`config.mk`:
```
export PLATFORM = ihp-sg13g2
export DESIGN_NAME = pfvf_route_lut
export DESIGN_NICKNAME = d
export VERILOG_FILES = /design/src/rtl/pfvf_route_pkg.sv /design/src/rtl/pfvf_route_match.sv /design/src/rtl/pfvf_route_lut.sv
export SDC_FILE = /design/constraint.sdc
export NUM_CORES = 1
export LEC_CHECK = 0
export BUFFER_PORTS_ARGS = -buffer_cell sg13g2_buf_4
export CORE_AREA = 22 22 288 291
export CTS_CLUSTER_SIZE = 5
export DETAILED_ROUTE_END_ITERATION = 6
export DIE_AREA = 0 0 310 313
export GPL_ROUTABILITY_DRIVEN = 0
export PLACE_DENSITY = 0.57
export REMOVE_ABC_BUFFERS = 1
export SLEW_MARGIN = 20
export SYNTH_ARGS = -nofsm -noshare
export SYNTH_HDL_FRONTEND = slang
export SYNTH_HIERARCHICAL = 1
export SYNTH_SLANG_ARGS = --single-unit
```
`constraint.sdc`:
```
create_clock -name clk -period 2.22 [get_ports clk]
set_input_delay 0 -clock clk [delete_from_list [all_inputs] [get_ports clk]]
set_output_delay 0 -clock clk [all_outputs]
set_load 0.01 [all_outputs]
```
`src/rtl/pfvf_route_pkg.sv`:
```
// Shared types and default widths for the PF/VF routing lookup table.
package pfvf_route_pkg;

  localparam int PF_W            = 3;
  localparam int VF_W            = 11;
  localparam int PORT_W          = 3;
  localparam int TAG_W           = 8;
  localparam int CNT_W           = 16;
  localparam int NUM_ENTRIES_DEF = 8;
  localparam int IDX_W           = $clog2(NUM_ENTRIES_DEF);

  typedef struct packed {
    logic              valid;
    logic              va;
    logic [PF_W-1:0]   pf;
    logic [VF_W-1:0]   vf;
    logic [PORT_W-1:0] port;
  } entry_t;

  typedef logic [IDX_W-1:0] idx_t;

  localparam int     ENTRY_W    = $bits(entry_t);
  localparam entry_t ENTRY_NULL = entry_t'({ENTRY_W{1'b0}});

  // PF-only entries (va clear) ignore the VF number entirely.
  function automatic logic entry_match(entry_t e, logic [PF_W-1:0] pf,
                                       logic [VF_W-1:0] vf, logic va);
    return e.valid && (e.va == va) && (e.pf == pf) && (!e.va || (e.vf == vf));
  endfunction

endpackage

```
`src/rtl/pfvf_route_match.sv`:
```
// Combinational priority match of one request against the whole entry table;
// the lowest matching index wins.
module pfvf_route_match
  import pfvf_route_pkg::*;
#(
  parameter int NUM_ENTRIES = NUM_ENTRIES_DEF
) (
  input  entry_t                           entries [NUM_ENTRIES],
  input  logic [PF_W-1:0]                  pf,
  input  logic [VF_W-1:0]                  vf,
  input  logic                             va,
  output logic                             hit,
  output logic [$clog2(NUM_ENTRIES)-1:0]   idx
);

  localparam int IW = $clog2(NUM_ENTRIES);

  // Scan from the top down so the lowest matching index is the last writer.
  always_comb begin
    hit = 1'b0;
    idx = {IW{1'b0}};
    for (int i = NUM_ENTRIES - 1; i >= 0; i--) begin
      if (entry_match(entries[i], pf, vf, va)) begin
        hit = 1'b1;
        idx = IW'(i);
      end else begin
        hit = hit;
        idx = idx;
      end
    end
  end

endmodule

```
`src/rtl/pfvf_route_lut.sv`:
```
// PF/VF routing lookup table: two-stage valid/ready lookup pipeline over a
// runtime-programmable entry table with saturating hit/miss statistics.
module pfvf_route_lut
  import pfvf_route_pkg::*;
#(
  parameter int NUM_ENTRIES  = NUM_ENTRIES_DEF,
  parameter int PF_WIDTH     = PF_W,
  parameter int VF_WIDTH     = VF_W,
  parameter int PORT_WIDTH   = PORT_W,
  parameter int TAG_WIDTH    = TAG_W,
  parameter int DEFAULT_PORT = 0,
  parameter int CNT_WIDTH    = CNT_W
) (
  input  logic                             clk,
  input  logic                             rst,
  input  logic                             req_valid,
  output logic                             req_ready,
  input  logic [PF_WIDTH-1:0]              req_pf,
  input  logic [VF_WIDTH-1:0]              req_vf,
  input  logic                             req_va,
  input  logic [TAG_WIDTH-1:0]             req_tag,
  output logic                             rsp_valid,
  input  logic                             rsp_ready,
  output logic                             rsp_hit,
  output logic [PORT_WIDTH-1:0]            rsp_port,
  output logic [$clog2(NUM_ENTRIES)-1:0]   rsp_idx,
  output logic [TAG_WIDTH-1:0]             rsp_tag,
  input  logic                             wr_en,
  input  logic [$clog2(NUM_ENTRIES)-1:0]   wr_idx,
  input  entry_t                           wr_entry,
  input  logic                             clr_all,
  input  logic [$clog2(NUM_ENTRIES)-1:0]   rd_idx,
  output entry_t                           rd_entry,
  output logic [CNT_WIDTH-1:0]             hit_cnt,
  output logic [CNT_WIDTH-1:0]             miss_cnt
);

  localparam int                    IW       = $clog2(NUM_ENTRIES);
  localparam logic [IW:0]           NE_S     = (IW+1)'(NUM_ENTRIES);
  localparam logic [PORT_WIDTH-1:0] DEF_PORT = PORT_WIDTH'(DEFAULT_PORT);
  localparam logic [CNT_WIDTH-1:0]  CNT_MAX  = {CNT_WIDTH{1'b1}};
  localparam logic [CNT_WIDTH-1:0]  CNT_ONE  = {{(CNT_WIDTH-1){1'b0}}, 1'b1};

  entry_t                table_r [NUM_ENTRIES];
  logic                  s1_valid_r;
  logic [PF_WIDTH-1:0]   s1_pf_r;
  logic [VF_WIDTH-1:0]   s1_vf_r;
  logic                  s1_va_r;
  logic [TAG_WIDTH-1:0]  s1_tag_r;
  logic                  s1_en_s;
  logic                  s2_en_s;
  logic                  match_hit_s;
  logic [IW-1:0]         match_idx_s;
  logic                  wr_ok_s;
  logic                  rd_ok_s;

  assign s2_en_s   = !rsp_valid || rsp_ready;
  assign s1_en_s   = !s1_valid_r || s2_en_s;
  assign req_ready = s1_en_s;
  assign wr_ok_s   = wr_en && ({1'b0, wr_idx} < NE_S);
  assign rd_ok_s   = {1'b0, rd_idx} < NE_S;

  // Compare sees the table as registered, so a write lands for the next compare.
  pfvf_route_match #(.NUM_ENTRIES(NUM_ENTRIES)) u_match (
    .entries (table_r),
    .pf      (s1_pf_r),
    .vf      (s1_vf_r),
    .va      (s1_va_r),
    .hit     (match_hit_s),
    .idx     (match_idx_s)
  );

  // Entry table storage; clr_all overrides a concurrent write.
  always_ff @(posedge clk) begin
    if (rst || clr_all) begin
      for (int i = 0; i < NUM_ENTRIES; i++) begin
        table_r[i] <= ENTRY_NULL;
      end
    end else if (wr_ok_s) begin
      table_r[wr_idx] <= wr_entry;
    end
  end

  // Stage s1: request register.
  always_ff @(posedge clk) begin
    if (rst) begin
      s1_valid_r <= 1'b0;
      s1_pf_r    <= {PF_WIDTH{1'b0}};
      s1_vf_r    <= {VF_WIDTH{1'b0}};
      s1_va_r    <= 1'b0;
      s1_tag_r   <= {TAG_WIDTH{1'b0}};
    end else if (s1_en_s) begin
      s1_valid_r <= req_valid;
      s1_pf_r    <= req_pf;
      s1_vf_r    <= req_vf;
      s1_va_r    <= req_va;
      s1_tag_r   <= req_tag;
    end
  end

  // Stage s2: frozen compare result driving the response.
  always_ff @(posedge clk) begin
    if (rst) begin
      rsp_valid <= 1'b0;
      rsp_hit   <= 1'b0;
      rsp_port  <= {PORT_WIDTH{1'b0}};
      rsp_idx   <= {IW{1'b0}};
      rsp_tag   <= {TAG_WIDTH{1'b0}};
    end else if (s2_en_s) begin
      rsp_valid <= s1_valid_r;
      if (s1_valid_r) begin
        rsp_hit  <= match_hit_s;
        rsp_port <= match_hit_s ? table_r[match_idx_s].port : DEF_PORT;
        rsp_idx  <= match_hit_s ? match_idx_s : {IW{1'b0}};
        rsp_tag  <= s1_tag_r;
      end
    end
  end

  // Registered readback; out-of-range indices read as an empty entry.
  always_ff @(posedge clk) begin
    if (rst) begin
      rd_entry <= ENTRY_NULL;
    end else begin
      rd_entry <= rd_ok_s ? table_r[rd_idx] : ENTRY_NULL;
    end
  end

  // Saturating statistics, counted on each delivered response.
  always_ff @(posedge clk) begin
    if (rst || clr_all) begin
      hit_cnt  <= {CNT_WIDTH{1'b0}};
      miss_cnt <= {CNT_WIDTH{1'b0}};
    end else if (rsp_valid && rsp_ready) begin
      if (rsp_hit) begin
        if (hit_cnt != CNT_MAX) hit_cnt <= hit_cnt + CNT_ONE;
      end else begin
        if (miss_cnt != CNT_MAX) miss_cnt <= miss_cnt + CNT_ONE;
      end
    end
  end

endmodule

```
==> impl_results.md, run 1 <==
* Fill cells at around 4,200
* Hold WC Path Type: input pin to register
* GRT Total Usage at 8.00%
* Leak Pwr at approximately 2.6 µW
* Worst Slack Setup Final at between 0.1 and 0.15 ns
* P&R area growth vs syn at 26.6%
* Placeable Area at 70,400 µm²
* Die Wd at around 310 µm
* HPWL Detailed at between 40 and 50 mm
* Post-Synthesis Cells at 1,445
* Vias at between 10,000 and 15,000
* Port bufs at about 120
* Seq pwr share at just under 50%
* Sink Count at around 240
* Worst Setup EP: rsp_port[2]
* Setup crit end kind: register
* Clock root buffer: buf_8
* P_int at around 10,000 µW
* TritonCTS clock tree: done
* Syn avg cell area at 16.9 µm²
* Pin count of the biggest net entering global routing at 9
* DRT Pass-1 Iters at 4
* Worst setup SP type: register
* Final wirelength at around 60 mm
* Final setup fails at 0
* Post-route ant nets at 0
* ANT cells at 0
* Final #Nets at roughly 2,000
* Cts bufs inserted at between 50 and 60
* Largest family of logic cells by synthesized area: simple AND/OR/NAND/NOR gates
* Most common cell after layout, fill and taps aside: nand2_1
* Sequential fraction of the synthesis area at around 49%
* Final hold slack at between 0.04 and 0.05 ns
* Initial antenna violation count at 0
* Clock share of power at 45.5%
* Max-fanout violation count at 0
* Final Hold Viols at 0
* Worst Path Max Fanout at 8
* Yosys top cell area share at about half
* VDD IR max at around 16,000 µV
* CP Data Required Time at about 2.4 ns
* Total power per unit cell area at 395 nW/µm²
* Largest cells by area after synthesis: dfrbpq_1 49%, nand2_1 12%, a21oi_1 8.5%
* GRT Residual Overflow at 0
* 1st-iter DRT viols at 461
* Yosys reg bits at between 200 and 250
* Min Clock Period, post-route at 2.10 ns
* Max clock buf depth at 3
* Die area at about 97,000 µm²
* H-tree Lvls at 3
* Compound-gate portion of the synthesized area at just under 10%
* Place WS at 0.0866 ns
* Clock Latency Late Sink at ~0.34 ns
* Crit. Startpoint: s1_vf_r[9]
* Cell taking the most area after synthesis: dfrbpq_1
* Outcome: finished, final reports clean
* Max_cap viols at 0
* Comb power frac at ~5.1%
* Simple-gate share of the synthesized area at between 20% and 30%
* Die H at between 300 and 400 µm
* Unique masters post-synth at 38
* First-pass GRT wire length at between 80 and 90 mm
* Clk slew on worst S/H paths at roughly 0.020 ns
* R2R Path Start: s1_vf_r[9]
* Ratio of cells with drive above 1 in the final layout at between 10% and 20%
* Achievable Freq at between 400 and 500 MHz
* Starting density of the core at roughly a third
* Sw frac at between 15 and 20%
* Yosys warning total at 4
* Critical path class: register to register
* Synth Flop Type: dfrbpq_1
* Setup TNS at 0 ns
* Commonest non-fill, non-tap cells in the layout: 409 x nand2_1, 243 x dfrbpq_1, 243 x tiehi
* Post-synthesis mux area share at between 8 and 9%
* Slew Limit Fails at 0
* Switching Power at ~2000 µW
* Tapcells at 0
* Clk_skew at roughly 0.011 ns
* Worst slew margin at roughly 74%
* Routed len/inst at approximately 31 µm
* Worst Tran Pin Value at around 0.65 ns
* Xor and xnor area share after synthesis at under 10%
* Post-CTS Setup Repair Bufs at 0
* Critical path arrival at approximately 2.3 ns
* RSZ-0062 raised after global routing: no
* Reg2Reg Depth at 10
* Vias per cell at 5.87
* Drt drc at 0
* Core Rows at 70
* Period utilization at 94.7%
* R2r setup slk at between 0.1 and 0.15 ns
* Worst r2r dst: rsp_port[2]
* Number of global-route vias before repair at 11,500
* Num ports at around 120
* Synthesized cell area at 24,500 µm²
sequential cells by signal (all words and copies together), names as in the netlist, 3 cells and up:
| register | flops |
|---|---|
| table_r | 152 |
| rd_entry | 19 |
| hit_cnt | 16 |
| miss_cnt | 16 |
| s1_vf_r | 11 |
| rsp_tag | 8 |
| s1_tag_r | 8 |
| rsp_idx | 3 |
| rsp_port | 3 |
| s1_pf_r | 3 |
logic make-up (layout without fill, tap and decap cells):
logic type	count (synthesis)	in the layout
AND/OR/NAND/NOR	619	619
AO/OA/AOI/OAI	259	259
flip-flops	243	243
buffers and inverters	148	369
XOR/XNOR	115	115
multiplexers	60	60
other	1	243
per-stage QoR:
| stage | util (%) | power [µW] | std cells | cell area (µm²) |
|---|---|---|---|---|
| after CTS | 44.0 | 12300 | 1908 | 31000 |
| after detailed placement | 39.0 | 6640 | 1795 | 27400 |
| after global routing | 44.0 | 12500 | 1908 | 31000 |
| after floorplan | - | 6370 | 1556 | 24800 |
| final | 44.0 | 12200 | 1908 | 31000 |
| after global placement | 39.0 | 6640 | 1795 | 27400 |
worst min-delay path by stage:
stage / start / to / slack [ns] / depth (start not counted)
final: rd_idx[0] / rd_entry[15] / 0.05 / 4
after floorplan: rst / rd_entry[0] / 0.05 / 1
after global routing: rd_idx[0] / rd_entry[15] / 0.03 / 4
after CTS: rd_idx[0] / rd_entry[15] / 0.01 / 4
after detailed placement: req_pf[0] / s1_pf_r[0] / 0.18 / 3
after global placement: req_pf[0] / s1_pf_r[0] / 0.18 / 3
power groups by stage:
stage / Clock [µW] / Combinational, µW / Sequential (µW)
after floorplan: 0 / 290 / 6080
after global routing: 5790 / 676 / 6040
after CTS: 5610 / 614 / 6040
after global placement: 0 / 554 / 6080
after detailed placement: 0 / 557 / 6090
final: 5570 / 621 / 6040
per-layer routing:
layer	share of wire, %	vias up	wire length [µm]	track usage (%)
Metal2	49	5269	29000	18.2
Metal1	-	5758	-	-
Metal3	49	173	29600	14.2
Metal4	2.1	2	1240	0
Metal5	0.0017	-	1	0
cell usage after synthesis (6+ instances only):
library cell  number
nand4_1           11
nor4_1            20
dfrbpq_1         243
buf_8             11
nor3_1            22
a21o_1             7
mux2_1            16
inv_1             17
nor2b_1            7
xor2_1           104
nand2_1          410
nand2b_1          33
buf_4              9
and4_1             6
nor2_1            36
or2_1             10
o21ai_1           12
mux4_1            44
buf_2             40
and2_1            19
a21oi_2            6
nand3_1           27
a21oi_1          230
xnor2_1           11
buf_1             67
repair_timing:
action	in CTS	in global routing
gates resized for setup	0	2
endpoints found under the hold margin	182	0
hold buffers	47	0
setup endpoints to repair	0	3
worst max-delay path: stages (launching register included):
cell and delay, ns:
dfrbpq_1 0.31, xor2_1 0.13, nor4_1 0.29, nand3_1 0.24, a21oi_1 0.14, nor2_1 0.07
a21oi_1 0.35, mux4_1 0.22, nand2b_1 0.05, a21oi_1 0.07, a21o_1 0.11
layout make-up:
type / instances / area, µm² / share of cell area, %
Timing Repair Buffer: 286 / 3400 / 11.0
Multi-Input combinational cell: 1053 / 11100 / 35.7
Inverter: 17 / 92.5 / 0.299
Tie cell: 243 / 1760 / 5.69
Clock inverter: 1 / 7.26 / 0.0234
Clock buffer: 65 / 2750 / 8.88
Sequential cell: 243 / 11900 / 38.4
Power figures use the tool's default switching activity.
==> run 2: changes to the inputs <==
- CTS_BUF_LIST: unset -> sg13g2_buf_8
==> impl_results.md, run 2 (synthesis gave the netlist of run 1 again) <==
* Num ports at 122
* Max-fanout violation count at 0
* DRT Pass-1 Iters at 5
* Starting density of the core at between 30% and 40%
* Switching Power at about 1700 µW
* Die H at roughly 310 µm
* Setup crit end kind: register
* Worst-path cell chain: xor2_1 -> nor4_1 -> nand3_1 -> a21oi_1 -> nor2_1 -> a21oi_1 -> mux4_1 -> nand2b_1 -> a21oi_1 -> a21o_1
* Metal4 WL at approximately 1.2 mm
* Post-layout instance count excluding filler cells at between 1,500 and 2,000
* Final setup fails at 0
* Commonest non-fill, non-tap cells in the layout: 409 x nand2_1, 243 x dfrbpq_1, 243 x tiehi
* CP Data Required Time at roughly 2.4 ns
* Cts bufs inserted at 58
* Worst Tran Pin Value at about 0.66 ns
* Clock root buffer: buf_8
* Hold WC Path Type: input pin to register
* Metal3 Resource Use GR at about 14%
* Critical path class: register to register
* Achievable Freq at around 470 MHz
* Metal2 Usage GRT at 18.0%
* Post-route ant nets at 0
* Final Hold Viols at 0
* Slew Limit Fails at 0
* H-tree Lvls at 3
* Clk slew on worst S/H paths at roughly 0.030 ns
* Total power at approximately 10,000 µW
* Port bufs at between 100 and 150
* Clock Latency Late Sink at roughly 0.31 ns
* Clk_skew at ~0.013 ns
* HPWL Detailed at around 46 mm
* Number of global-route vias before repair at between 10,000 and 15,000
* Clock share of power at approximately a third
* Initial antenna violation count at 0
* Post-layout util at around 42%
* Die area at 97,000 µm²
* ANT cells at 0
* Sw frac at between 10% and 20%
* Outcome: finished, final reports clean
* R2r setup slk at 0.10 ns
* Period utilization at between 90 and 100%
* Reg area at approximately 12,000 µm²
* Reg2Reg Depth at 10
* Area of the multi-input gates at between 10,000 and 15,000 µm²
* VDD IR max at 21,200 µV
* Crit path top cell by count: a21oi_1
* P&R area growth vs syn at 21.6%
* Vias at approximately 11,000
* Max clock buf depth at 3
* R2R Path Start: s1_vf_r[9]
* GRT Residual Overflow at 0
* Worst r2r dst: rsp_port[2]
* Largest register FFs at ~150
* Vias per cell at between 5 and 6
* P_int at between 8000 and 9000 µW
* Largest Register: table_r
* Largest regs: table_r x152, rd_entry x19
* 1st-iter DRT viols at between 500 and 600
* Leak Pwr at about 2.7 µW
* Max incr delay on CP at between 0.3 and 0.4 ns
* Worst Path Max Fanout at 8
* Metal3 routed WL at 29.9 mm
* Critical path arrival at about 2.3 ns
* First-pass GRT wire length at 88.4 mm
* Hold worst-path end: miss_cnt[2]
* Most Crowded Layer GR: Metal2
* Wire length on Metal2 at roughly 29 mm
* Core Rows at 70
* Routed len/inst at between 30 and 40 µm
* Sink Count at 243
* Final hold slack at roughly 0.076 ns
* Dpl cells at 1,795
* Worst path slowest cell: a21oi_1
* Final #Nets at 1,956
* Ratio of cells with drive above 1 in the final layout at between 10 and 15%
* Die Wd at 310 µm
* Seq pwr share at between 50% and 60%
* Total power per unit cell area at about 340 nW/µm²
* Fill cells at 4,304
* Hold depth at 4
* TritonCTS clock tree: done
* Drt drc at 0
* GRT Total Usage at under 10%
* Setup TNS at 0 ns
* RSZ-0062 raised after global routing: no
* Min Clock Period, post-route at 2.12 ns
* Worst setup SP type: register
* Most common cell after layout, fill and taps aside: nand2_1
* Max_cap viols at 0
* Post-CTS Setup Repair Bufs at 0
* Hold Crit Start: clr_all
* Metal4 Use GR at 0%
* Pin count of the biggest net entering global routing at 9
* Final wirelength at between 50 and 60 mm
* Tapcells at 0
* Placeable Area at ~70,000 µm²
* Comb power frac at just over 6%
* Worst slew margin at between 70 and 80%
==> run 2: changes by cell type in the layout (fill, tap and decap cells not counted) <==
cell	change
buf_16	-56
buf_8	+56
==> run 2: power groups by stage <==
stage | sequential (µW) | combinational [µW] | clock, µW
after floorplan | 6080 | 290 | 0
after global placement | 6080 | 554 | 0
after detailed placement | 6090 | 557 | 0
after CTS | 6030 | 614 | 3510
after global routing | 6040 | 676 | 3700
final | 6040 | 621 | 3490
==> run 2: cell type report <==
class	count	share of cell area, %
Sequential cell	243	40.0
Clock inverter	1	0.0244
Clock buffer	65	5.15
Multi-Input combinational cell	1053	37.2
Inverter	17	0.311
Timing Repair Buffer	286	11.4
Tie cell	243	5.93
==> run 2: per-stage QoR <==
step                      setup slack, ns  cell area (µm²)
after floorplan                     0.251            24800
after global placement             0.0887            27400
after detailed placement           0.0866            27400
after CTS                          0.0787            29800
after global routing               0.0194            29800
final                               0.101            29800
==> run 2: metal layers <==
metal,share of wire [%],up-vias
Metal5,0.0050,-
Metal4,1.9,2
Metal3,50,203
Metal2,48,5339
Metal1,-,5758
==> run 2: how the worst max path moves through the flow <==
| stage | from | to | slack, ns | cells past startpoint |
|---|---|---|---|---|
| finish | s1_vf_r[9] | rsp_port[2] | 0.10 | 10 |
| global placement | s1_vf_r[4] | rsp_port[0] | 0.09 | 11 |
| detailed placement | s1_vf_r[9] | rsp_port[2] | 0.09 | 11 |
| CTS | s1_vf_r[9] | rsp_port[2] | 0.08 | 11 |
| floorplan | rst | hit_cnt[0] | 0.25 | 3 |
| global route | s1_va_r | rsp_port[2] | 0.02 | 10 |
==> run 2: what timing repair did <==
action / 4_1_cts / 5_1_grt
resized for setup: 0 / 2
endpoints found under the setup margin: 0 / 3
hold buffers: 47 / 0
hold endpoints to repair: 182 / 0
==> run 2: worst max-delay path, delay by kind of cell, from the launching register on <==
kind | cells | cell delay, ns
XOR/XNOR | 1 | 0.13
AND/OR/NAND/NOR | 4 | 0.66
AO/OA/AOI/OAI | 4 | 0.68
flip-flops | 1 | 0.32
multiplexers | 1 | 0.22
